### config.mk
export PLATFORM = ihp-sg13g2
export DESIGN_NAME = cdb_arbiter
export DESIGN_NICKNAME = d
export VERILOG_FILES = /design/src/rtl/cdb_arbiter.sv
export SDC_FILE = /design/constraint.sdc
export NUM_CORES = 1
export LEC_CHECK = 0
export BUFFER_PORTS_ARGS = -buffer_cell sg13g2_buf_2
export CAP_MARGIN = 20
export CORE_MARGIN = 20
export CORE_UTILIZATION = 47
export CTS_CLUSTER_SIZE = 8
export DETAILED_ROUTE_END_ITERATION = 10
export PLACE_DENSITY = 0.85
export SLEW_MARGIN = 20
export SYNTH_ARGS = -nofsm -noshare
export SYNTH_HDL_FRONTEND = slang
export SYNTH_SLANG_ARGS = --single-unit
export TNS_END_PERCENT = 10
### constraint.sdc
create_clock -name clk -period 1.95 [get_ports clk]
set_input_delay 0.2925 -clock clk [delete_from_list [all_inputs] [get_ports clk]]
set_output_delay 0.2925 -clock clk [all_outputs]
set_load 0.01 [all_outputs]
### src/rtl/cdb_arbiter.sv
// cdb_arbiter: round-robin arbiter that grants one functional-unit result per cycle onto the registered CDB
module cdb_arbiter #(
    parameter int NUM_REQ = 6,
    parameter int DATA_W  = 16,
    parameter int TAG_W   = 3
) (
    input  logic                      clk,
    input  logic                      reset_n,
    input  logic                      flush,
    input  logic [NUM_REQ-1:0]        req_valid,
    input  logic [NUM_REQ*DATA_W-1:0] req_data,
    input  logic [NUM_REQ*TAG_W-1:0]  req_tag,
    output logic [NUM_REQ-1:0]        req_ready,
    output logic [DATA_W+TAG_W:0]     cdb_out
);
    localparam int PTR_W = $clog2(NUM_REQ);
    localparam logic [PTR_W-1:0] LAST = PTR_W'(NUM_REQ - 1);

    logic [PTR_W-1:0]      rr_ptr_q, rr_ptr_d, win;
    logic                  found, xfer;
    logic [DATA_W+TAG_W:0] cdb_q, cdb_d;

    function automatic logic [PTR_W-1:0] wrap_idx(input logic [PTR_W-1:0] base, input int off);
        int s;
        s = int'(base) + off;
        if (s >= NUM_REQ) s -= NUM_REQ;
        return PTR_W'(s);
    endfunction

    // Search from rr_ptr upward; iterating backwards lets the closest valid requester win last
    always_comb begin
        win   = '0;
        found = 1'b0;
        for (int k = NUM_REQ - 1; k >= 0; k--) begin
            if (req_valid[wrap_idx(rr_ptr_q, k)]) begin
                win   = wrap_idx(rr_ptr_q, k);
                found = 1'b1;
            end
        end
    end

    // Grant, broadcast capture and pointer advance; flush and reset suppress any transfer
    always_comb begin
        xfer      = found & ~flush & reset_n;
        req_ready = '0;
        if (xfer) req_ready[win] = 1'b1;
        cdb_d     = xfer ? {1'b1, req_data[int'(win)*DATA_W +: DATA_W], req_tag[int'(win)*TAG_W +: TAG_W]}
                         : {1'b0, cdb_q[DATA_W+TAG_W-1:0]};
        rr_ptr_d  = flush ? '0 : xfer ? ((win == LAST) ? '0 : win + 1'b1) : rr_ptr_q;
    end

    // State registers with asynchronous clear so a reset kills an in-flight broadcast at once
    always_ff @(posedge clk or negedge reset_n) begin
        if (!reset_n) begin
            cdb_q    <= '0;
            rr_ptr_q <= '0;
        end else begin
            cdb_q    <= cdb_d;
            rr_ptr_q <= rr_ptr_d;
        end
    end

    assign cdb_out = cdb_q;
endmodule

======== Yosys cells after proc, flatten, opt, wreduce, memory -nomap -nowiden ========
Cells that the tools add are included.
operators by class
  reduce and logical (&&, ||, !) cells .... 2
  add/subtract/negate cells ............... 12
  equal/unequal tests ..................... 1
  shift operators ......................... 2
  multipliers ............................. 1
  mux-type cells .......................... 37
  bitwise gates (word level) .............. 3
  $lt $le $gt $ge ......................... 14
operators with widths
  cell                   count
  $shiftx A96 B8 Y16     1
  $mux W3                15
  $lt A3 B4 Y1 const B   7
  $ge A4 B3 Y1 const B   5
  $mux W20               1
  $bmux W1 S3            6
  $shiftx A18 B6 Y3      1
  $sub A3 B3 Y3 const B  6
  $mux W1                13
  $add A3 B2 Y4 const B  2
  $add A3 B3 Y4 const B  2
  $mux W6                1
  $mul A3 B2 Y5 const B  1
  $add A3 B1 Y4 const B  1
  $add A3 B1 Y3 const B  1
  $demux W1 S3           1
  $eq A3 B3 Y1 const B   1
  $ge A3 B1 Y1 const B   1
  $ge A3 B3 Y1 const B   1
  $and A1 B1 Y1          2
  $reduce_bool A2 Y1     1
  $logic_and A1 B1 Y1    1
  $not A1 Y1             1
storage, ports and cells
  flip-flop bits (word level) ............. 23
  logic and storage cells ................. 75

======== Logic depth before layout (Yosys ltp) ========
Gate-level depths: netlist of run 1.
  depth in word-level cells ............... 16
  gate-level depth with buffers ........... 14
  depth with buffers taken out ............ 10

======== Worst setup path after synthesis of run 1 ========
No wires, ideal clock.
  path kind ............................... in2reg
  start point ............................. input port req_valid[2]
  end point ............................... register cdb_q[10], in the netlist cdb_out[10]
  required time ........................... 1825 ps
  path buffers ............................ 3
  stages on the path ...................... 12
  slack ................................... 42 ps
  library setup time ...................... 125 ps
  arrival time ............................ 1783 ps
  cell sequence ........................... buf_16 nor2b_2 a221oi_1 nand3_1 a21o_1 nor4_2 nor3_2 buf_8 buf_16 mux2_1 a221oi_1 o21ai_1
between the ends
  cells in the longest elaborated chain, start to end .. 10
  elaborated cells on any way between the ends .. 27
RTL lines
  what                                                         RTL line  source
  start: declaration                                           10        input logic [NUM_REQ-1:0] req_valid,
  branches (longest 10 deep; another with $shiftx A96 B8 Y16)  -
  end signal: assignment                                       55        cdb_q <= '0;
  end signal: assignment                                       58        cdb_q <= cdb_d;
  end: declaration                                             21        logic [DATA_W+TAG_W:0] cdb_q, cdb_d;
Parallel ways; which one is timed is not known. The select of a mux whose other input is x is not followed.
A chain may end at the register's enable or synchronous reset.

======== Final worst setup path of run 1 ========
  start point ............................. register rr_ptr_q[0]
  end point ............................... output port req_ready[5]
between the ends
  cells in the longest elaborated chain, start to end .. 16
  elaborated cells on any way between the ends .. 55
RTL lines
  what                                                                RTL line  source
  start: declaration                                                  19        logic [PTR_W-1:0] rr_ptr_q, rr_ptr_d, win;
  start signal: assignment                                            59        rr_ptr_q <= rr_ptr_d;
  $add A3 B3 Y4                                                       25        s = int'(base) + off;
  $ge A4 B3 Y1 or $sub A3 B3 Y3 (tied branches)                       26        if (s >= NUM_REQ) s -= NUM_REQ;
  $mux W3                                                             26
  $bmux W1 S3                                                         35        if (req_valid[wrap_idx(rr_ptr_q, k)]) begin
  $mux W1 (not written as such)                                       35
  $mux W3 (6 in a row)                                                35
  $lt A3 B4 Y1 (not written as such) or $ge A3 B1 Y1 (tied branches)  46        if (xfer) req_ready[win] = 1'b1;
  $logic_and A1 B1 Y1 (not written as such)                           46
  $mux W1 (not written as such)                                       46
  $demux W1 S3                                                        46
  $mux W6 (*)                                                         46
  end: declaration                                                    13        output logic [NUM_REQ-1:0] req_ready,
Every way passes the cells marked *; elsewhere a longest branch is shown, timed or not. The select of a mux whose other input is x is not followed.

==> results of run 1 <==
[cells by family after synthesis]
logic type             synth area share [%]
multiplexers                          16.39
AO/OA/AOI/OAI                         31.30
XOR/XNOR                             0.2483
flip-flops                            19.28
AND/OR/NAND/NOR                       19.46
buffers and inverters                 13.32
[synth_stat cells (2+ instances only)]
cell type  instances  area share [%]
or2_1             22             3.4
a221oi_1          61              15
a21oi_1           26             4.0
nor3_2             2            0.56
nor4_1             4            0.75
nor2_2             2            0.37
nand4_1            2            0.37
buf_1             22             2.7
nor2b_2            2            0.43
o21ai_1           32             5.0
a21o_1             7             1.5
nand2_1           13             1.6
mux2_2             8             2.7
a22oi_1           29             5.4
buf_8              9             3.6
nor2b_1            9             1.4
or2_2              2            0.37
nand2b_1           4            0.62
nor2_1            32             4.0
inv_2              3            0.37
and2_1            11             1.7
and3_1             2            0.43
buf_16             5             3.9
buf_4              6             1.5
inv_1              3            0.28
dfrbpq_1          23              19
buf_2              6            0.93
and2_2             2            0.37
nand3b_1           4            0.87
nand3_1            6            0.93
mux2_1            44              14
[cells in the final DEF, fill, tap and decap left out, types with 3 or more instances in the layout]
master,synthesis,routed
nand3b_1,4,4
inv_2,3,3
nor2b_1,9,9
nand2b_1,4,4
mux2_1,44,44
a21oi_1,26,24
a221oi_1,61,61
buf_1,22,74
and2_1,11,11
buf_8,9,14
a21o_1,7,6
or2_2,2,3
nor2_2,2,3
mux2_2,8,8
buf_4,6,8
nor4_2,1,3
nand2_1,13,10
nor2_1,32,31
o21ai_1,32,32
inv_1,3,3
a22oi_1,29,29
dfrbpq_1,23,21
buf_2,6,174
nand3_1,6,6
a21oi_2,1,3
or2_1,22,21
nand2_2,1,4
[routing by layer]
metal	wire [µm]	up-vias	global-route usage [%]	share of wire (%)
Metal5	49	-	0	0.27
Metal4	1354	2	0.4540	7.6
Metal3	7775	252	15.51	43
Metal2	8711	1878	25.76	49
Metal1	-	2052	-	-
[final cells by class]
type	count	area, µm²
multi-input combinational	333	3992
fill	610	3963
timing repair buffer	267	2580
sequential	23	1130
clock buffer	5	72.58
inverter	6	43.55
clock inverter	1	5.443
[repair_timing]
item / CTS / global route
setup buffers: 10 / 5
setup endpoints to repair: 28 / 27
resized for setup: 27 / 20
pin swaps: 18 / 34
[worst min path at each step]
stage,depth (start not counted),endpoint,startpoint,slack [ns]
6_report,2,rr_ptr_q[2]$_DFFE_PN0P_,flush,0.23
5_1_grt,2,rr_ptr_q[2]$_DFFE_PN0P_,flush,0.22
4_1_cts,2,rr_ptr_q[1]$_DFFE_PN0P_,flush,0.22
3_5_place_dp,2,cdb_out[1]$_DFFE_PN0P_,cdb_out[1]$_DFFE_PN0P_,0.32
3_3_place_gp,2,cdb_out[17]$_DFFE_PN0P_,cdb_out[17]$_DFFE_PN0P_,0.32
2_1_floorplan,2,cdb_out[0]$_DFFE_PN0P_,cdb_out[0]$_DFFE_PN0P_,0.33
[stage by stage]
stage	total power, mW	TNS, ns	std cells
2_1_floorplan	3.232	0	410
3_3_place_gp	3.727	-0.4601	613
3_5_place_dp	3.821	-7.212	614
4_1_cts	4.183	-1.731	630
5_1_grt	4.571	-4.012	635
6_report	4.327	-1.406	635
[report_power, final]
part	switching, mW	internal, mW
registers	0.0797	0.913
clock network	0.104	0.0962
logic	1.47	1.66
total	1.66	2.67
[critical path: cells and delay by family, from the launching register on]
family	cells	cell delay [ns]
AOI/OAI and AO/OA	1	0.16
DFF	1	0.20
and+or+nand+nor	6	0.67
muxes	1	0.20
buffers and inverters	5	0.35
[state kept, by name, indices dropped and copies added, names as in the netlist]
register  cells
cdb_out      20
rr_ptr_q      3
==> run_results.csv, run 1 <==
group,metric,value,unit
final_layout,area_growth,33.83,%
sta,holdWs,0.2322,ns
placed_design,place.gp.congestion,0.6339,
critical_path,critical_path_required,1.66,ns
hold_path,hp-class,"primary input to register",
critical_path,cp_cell_sequence,"buf_8 -> buf_16 -> mux2_1 -> nor3_2 -> and3_1 -> nand4_1 -> o21ai_1 -> or2_2 -> inv_4 -> buf_8 -> nand2_2 -> nor4_2 -> buf_2",
floorplan,start_util,49.60,%
yosys,postSynthAreaPerCell,14.26,µm²
placed_design,place_area,0.007394,mm²
floorplan,core_area,0.01179,mm²
sta,worst_slack,-0.1174,ns
critical_path,slowest_delay,0.20,ns
floorplan,die_width,151.5,µm
clock_tree,clock_latency,0.19,ns
routing,totalWireLength,17890,µm
critical_path,r2r_setup_slack,-0.07,ns
critical_path,timing.rr.end,"cdb_out[16]$_DFFE_PN0P_",
job,maxCapViolCount,0,
routing,wl_per_cell,28.18,µm
critical_path,slowest_stage,"dfrbpq_2",
grt,grt_use_total,10.11,%
floorplan,die_area,0.02296,mm²
routing,drc,0,
critical_path,cp.arrival,1.77,ns
yosys,synth.distinct_cells,38,
yosys,syn_inst,410,
grt,grt_max_degree,9,
floorplan,n_tap_cell,0,
clock_tree,hold_buffers,0,
power,power.leakage,307.1,nW
critical_path,cp-startpoint,"rr_ptr_q[0]$_DFFE_PN0P_",
critical_path,crit_end,"req_ready[5]",
clock_tree,htree_levels,2,
clock_tree,cts_buffers,5,
critical_path,reg2reg_from,"rr_ptr_q[0]$_DFFE_PN0P_",
grt,grt_antenna_before_repair,0,
final_layout,postLayoutCellArea,0.007824,mm²
sta,clock_skew,0.005308,ns
final_layout,fin_util,66.38,%
clock_tree,path_clk_slew,0.05,ns
sta,rsz0062_at_grt,"yes",
critical_path,cp-start-kind,"register",
routing,first_pass_iters,5,
final_layout,drive_gt1_share,37.32,%
grt,grt_pass1_wl,27350,µm
yosys,ys_seq_area_share,19.28,%
yosys,netlist_area,0.005846,mm²
sta,slew_viol_final,0,
power,power.density,553.0,mW/mm²
final_layout,diodes,0,
yosys,syn_nets,533,
sta,drv_fanout,0,
placed_design,pre_cts_ws,-0.3253,ns
routing,vias,4184,
sta,slew_headroom,90.91,%
routing,ant_nets,0,
yosys,synthFlopType,"dfrbpq_1",
sta,worst_slew_pin_slew,0.2280,ns
sta,period_needed,2.067,ns
power,irDropWorstVdd,0.008774,V
sta,final_hold_viol_count,0,
clock_tree,root_buffer,"buf_4",
critical_path,r2r_cells,14,
grt,overflow,0,
critical_path,crit_top_cell,"buf_8",
floorplan,die_h,151.5,µm
critical_path,path_class,"register to primary output",
critical_path,worstPathMaxFanout,7,
floorplan,rows,28,
sta,period_share,106.0,%
floorplan,ioPinCount,149,
critical_path,cp-end-kind,"primary output",
sta,setup_viol_count_final,24,
routing,drtIter0Drc,335,
yosys,yosys_warnings,1,
sta,fmax,0.4837,GHz
clock_tree,cts_tree,"done",
clock_tree,clkSinkCount,23,
grt,grt_pass1_vias,4188,
routing,via_per_inst,6.589,
final_layout,nets,759,
clock_tree,clock_path_buffers,2,
status,status,"finished with violations",
status,violations,"setup timing",
placed_design,numPortBuffers,148,
placed_design,post-dp-hpwl,14780,µm
yosys,ys_ff_latch,23,
Note: power is estimated with default switching activity, not from simulation.
==> run 2, diff against run 1 <==
Settings changed: ABC_AREA set to 1, CORE_ASPECT_RATIO set to 1.2, CORE_UTILIZATION 47 to 46.
==> run_results.csv, run 2 <==
group,metric,value,unit
clock_tree,clock_latency,0.19,ns
grt,overflow,0,
yosys,yosys-top-cells-count,"nand2_1, nand3_1, nand2b_1",
final_layout,mostFrequentLayoutCells,"buf_2, nand3_1, nand2_1, nand2_2",
routing,vias,3829,
routing,wl_metal3,6857,µm
floorplan,rows,30,
routing,totalWireLength,16690,µm
power,irDropWorstVdd,0.01653,V
floorplan,start_util,47.77,%
floorplan,core_area,0.01100,mm²
routing,via_per_inst,5.656,
sta,worst_slack,-0.07503,ns
final_layout,nets,801,
final_layout,final_common_cell,"buf_2",
sta,holdWs,0.3009,ns
placed_design,place.gp.congestion,0.6316,
critical_path,cp-end-kind,"primary output",
grt,grt_use_total,9.936,%
hold_path,hp-class,"primary input to asynchronous set/reset pin",
sta,drv_fanout,0,
routing,ant_nets,0,
sta,slew_headroom,90.41,%
clock_tree,cts_buffers,5,
critical_path,critical_path_required,1.66,ns
placed_design,numPortBuffers,148,
power,fin_total_pwr,4.714,mW
critical_path,cp.arrival,1.73,ns
yosys,synth.top_cell.area_share,21.45,%
routing,drt-metal2-wl,8707,µm
grt,grt_antenna_before_repair,0,
placed_design,place_area,0.006477,mm²
clock_tree,htree_levels,2,
critical_path,worstPathMaxFanout,8,
clock_tree,hold_buffers,0,
yosys,yosys_warnings,1,
placed_design,pre_cts_ws,-0.003442,ns
routing,drc,0,
floorplan,die_area,0.02160,mm²
clock_tree,clock_path_buffers,2,
sta,worst_slew_pin_slew,0.2404,ns
sta,rsz0062_at_grt,"yes",
routing,drtIter0Drc,322,
yosys,postSynthAreaPerCell,10.99,µm²
final_layout,area_growth,33.92,%
sta,clock_skew,0.002832,ns
critical_path,path_class,"register to primary output",
job,maxCapViolCount,0,
critical_path,r2r_setup_slack,0.01,ns
power,power.leakage,289.2,nW
final_layout,postLayoutCellArea,0.007034,mm²
routing,wl_per_cell,24.65,µm
floorplan,n_tap_cell,0,
yosys,netlist_area,0.005253,mm²
routing,dr_wl_metal4,1078,µm
clock_tree,root_buffer,"buf_4",
grt,grt_max_degree,9,
sta,period_needed,2.025,ns
yosys,synth_most_common_cell,"nand2_1",
clock_tree,path_clk_slew,0.04,ns
yosys,syn_nets,601,
final_layout,largest_register_ff_count,20,
final_layout,diodes,0,
yosys,yosys.area.top_type,"dfrbpq_1",
clock_tree,clkSinkCount,23,
sta,setup_viol_count_final,6,
clock_tree,cts_tree,"done",
yosys,ys_seq_area_share,21.45,%
sta,setup_tns,-0.2932,ns
power,power.density,670.2,mW/mm²
status,violations,"setup timing",
yosys,synth.distinct_cells,26,
sta,period_share,103.8,%
yosys,syn_inst,478,
status,status,"finished with violations",
final_layout,fin_cells,677,
sta,fmax,0.4938,GHz
critical_path,cp-start-kind,"register",
yosys,ys_ff_latch,23,
placed_design,post-dp-hpwl,13630,µm
grt,grt_pass1_vias,3575,
sta,final_hold_viol_count,0,
floorplan,ioPinCount,149,
floorplan,die_h,157.1,µm
placed_design,place_inst,645,
routing,first_pass_iters,5,
grt,grt_pass1_wl,23640,µm
floorplan,die_width,137.6,µm
final_layout,drive_gt1_share,41.65,%
yosys,synthFlopType,"dfrbpq_1",
final_layout,fin_util,63.98,%
sta,slew_viol_final,0,
yosys,netlist_top_cells_area,"dfrbpq_1, nand3_1, nand2_1",
run 2: worst max-delay path: stages (launching register included):
cell and delay, ns:
dfrbpq_2 0.25, buf_1 0.10, xor2_1 0.18, nand2b_2 0.16
nor2b_2 0.15, nand2_2 0.09, nand3_1 0.06, nand2_2 0.07
nand2_2 0.05, nand2_2 0.10, buf_4 0.12, nor3_2 0.09
buf_2 0.10
run 2: cell families (layout without fill, tap and decap cells):
logic type      after synthesis  after routing  share of synthesized area (%)
simple gates                372            372                          60.86
compound gates                9              9                          1.658
xor+xnor                      3              3                         0.8290
flops                        23             23                          21.45
buf+inv                      71            270                          15.20
run 2: timing repair:
item | in CTS | in global routing
pin swaps | 9 | 18
hold endpoints to repair | 0 | 0
setup endpoints to repair | 13 | 25
gates cloned | 0 | 0
setup buffers | 12 | 14
resized for setup | 11 | 69
run 2: final timing paths:
check | startpoint | to | depth (start not counted)
worst min register to register | cdb_out[18]$_DFFE_PN0P_ | cdb_out[18]$_DFFE_PN0P_ | 2
worst max register to register | rr_ptr_q[1]$_DFFE_PN0P_ | cdb_out[14]$_DFFE_PN0P_ | 15
min in group clk | flush | rr_ptr_q[0]$_DFFE_PN0P_ | 4
worst min-delay path | reset_n | cdb_out[16]$_DFFE_PN0P_ | 1
worst max-delay path | rr_ptr_q[1]$_DFFE_PN0P_ | req_ready[5] | 12
max in group asynchronous | reset_n | cdb_out[1]$_DFFE_PN0P_ | 3
run 2: power breakdown:
group          switching [mW]  internal [mW]  total, mW
clock network           0.103         0.0961      0.199
registers              0.0785          0.924       1.00
logic                    1.98           1.53       3.51
run 2: layer usage:
layer / vias up / share of wire (%) / GRT usage [%]
Metal3: 192 / 41 / 14.67
Metal2: 1704 / 52 / 26.40
Metal5: - / 0.26 / 0
Metal1: 1927 / - / -
Metal4: 6 / 6.5 / 0.4474
run 2: cell type report:
cell class | count | area, µm²
flip-flops and latches | 23 | 1132
clock inverters | 1 | 5.443
clock buffers | 5 | 72.58
inverters | 37 | 210.5
fillers | 640 | 3961
repair buffers | 227 | 2110
multi-input cells | 384 | 3504
==> run 3, diff against run 2 <==
Settings changed: RECOVER_POWER set to 100.
==> run_results.csv, run 3 (synthesized netlist as in run 2, its figures left out) <==
group,metric,value,unit
placed_design,pre_cts_ws,-0.003442,ns
final_layout,fin_cells,677,
sta,final_hold_viol_count,0,
grt,grt_use_total,9.936,%
sta,rsz0062_at_grt,"yes",
critical_path,cp-end-kind,"primary output",
grt,overflow,0,
power,power.density,668.3,mW/mm²
clock_tree,root_buffer,"buf_4",
sta,worst_slew_pin_slew,0.2425,ns
grt,grt_antenna_before_repair,0,
sta,setup_tns,-0.3144,ns
critical_path,critical_path_required,1.66,ns
floorplan,ioPinCount,149,
floorplan,die_width,137.6,µm
sta,period_share,103.5,%
routing,drtIter0Drc,303,
final_layout,area_growth,33.23,%
placed_design,numPortBuffers,148,
power,irDropWorstVdd,0.01629,V
clock_tree,clock_path_buffers,2,
placed_design,place_inst,645,
floorplan,die_area,0.02160,mm²
clock_tree,path_clk_slew,0.04,ns
routing,ant_nets,0,
floorplan,die_h,157.1,µm
final_layout,largest_register_ff_count,20,
floorplan,core_area,0.01100,mm²
routing,totalWireLength,16660,µm
critical_path,timing.rr.end,"cdb_out[12]$_DFFE_PN0P_",
sta,clock_skew,0.002501,ns
critical_path,reg2reg_from,"rr_ptr_q[1]$_DFFE_PN0P_",
sta,holdWs,0.3068,ns
placed_design,place.gp.congestion,0.6316,
sta,setup_viol_count_final,6,
status,status,"finished with violations",
routing,first_pass_iters,4,
grt,grt_pass1_vias,3575,
sta,slew_viol_final,0,
routing,vias,3804,
sta,fmax,0.4956,GHz
final_layout,final_common_cell,"buf_2",
sta,drv_fanout,0,
critical_path,path_class,"register to primary output",
clock_tree,cts_buffers,5,
clock_tree,clock_latency,0.19,ns
grt,grt_pass1_wl,23640,µm
status,violations,"setup timing",
sta,worst_slack,-0.06785,ns
placed_design,place_area,0.006477,mm²
clock_tree,cts_tree,"done",
hold_path,hp-class,"primary input to asynchronous set/reset pin",
power,power.leakage,290.6,nW
clock_tree,htree_levels,2,
final_layout,fin_util,63.65,%
critical_path,cp.arrival,1.73,ns
final_layout,nets,801,
sta,slew_headroom,90.33,%
job,maxCapViolCount,0,
grt,grt_max_degree,9,
clock_tree,hold_buffers,0,
clock_tree,clkSinkCount,23,
sta,period_needed,2.018,ns
placed_design,post-dp-hpwl,13630,µm
floorplan,rows,30,
critical_path,r2r_setup_slack,0.02,ns
routing,via_per_inst,5.619,
routing,drc,0,
final_layout,drive_gt1_share,38.70,%
final_layout,postLayoutCellArea,0.006998,mm²
routing,wl_per_cell,24.60,µm
critical_path,worstPathMaxFanout,8,
floorplan,n_tap_cell,0,
power,fin_total_pwr,4.677,mW
critical_path,r2r_cells,18,
final_layout,diodes,0,
final_layout,mostFrequentLayoutCells,"buf_2, nand3_1, nand2_1, buf_1, nand2_2",
floorplan,start_util,47.77,%
critical_path,cp-start-kind,"register",
-- run 3: worst max path at each step --
stage                            startpoint                 endpoint
floorplan           rr_ptr_q[0]$_DFFE_PN0P_             req_ready[5]
global placement    rr_ptr_q[0]$_DFFE_PN0P_  cdb_out[14]$_DFFE_PN0P_
detailed placement  rr_ptr_q[0]$_DFFE_PN0P_  cdb_out[14]$_DFFE_PN0P_
CTS                 rr_ptr_q[0]$_DFFE_PN0P_             req_ready[5]
global route        rr_ptr_q[1]$_DFFE_PN0P_             req_ready[1]
finish              rr_ptr_q[1]$_DFFE_PN0P_             req_ready[1]
-- run 3: power breakdown --
part           internal, mW  switching (mW)
sequential            0.924          0.0767
combinational          1.49            1.99
clock                0.0960           0.101
-- run 3: repair_timing --
| action | 4_1_cts | 5_1_grt |
|---|---|---|
| setup endpoints to repair | 13 | 25 |
| setup buffers | 12 | 14 |
| gates resized for setup | 11 | 69 |
| pin swaps | 9 | 18 |
-- run 3: critical path, stage by stage, from the launching register on --
cell and delay, ns:
dfrbpq_2 0.24, buf_1 0.10, xor2_1 0.18, nand2b_2 0.16, nor2b_2 0.15, nand2_2 0.08, nor2b_2 0.07, nand2b_2 0.10
nand2_1 0.07, nand2_2 0.08, nand3_1 0.14, inv_1 0.06, buf_2 0.09
-- run 3: area by class of cell --
class / instances / area (µm²)
inverter: 37 / 210.5
multi-input combinational: 384 / 3504
fill: 643 / 3997
timing repair buffer: 227 / 2074
clock inverter: 1 / 5.443
clock buffer: 5 / 72.58
sequential: 23 / 1132
-- run 3: metal layers --
metal / share of wire (%) / up-vias / routed length (µm) / GRT usage, %
Metal1: - / 1929 / - / -
Metal2: 51 / 1680 / 8574 / 26.40
Metal3: 41 / 190 / 6807 / 14.67
Metal4: 7.4 / 5 / 1240 / 0.4474
Metal5: 0.20 / - / 34 / 0
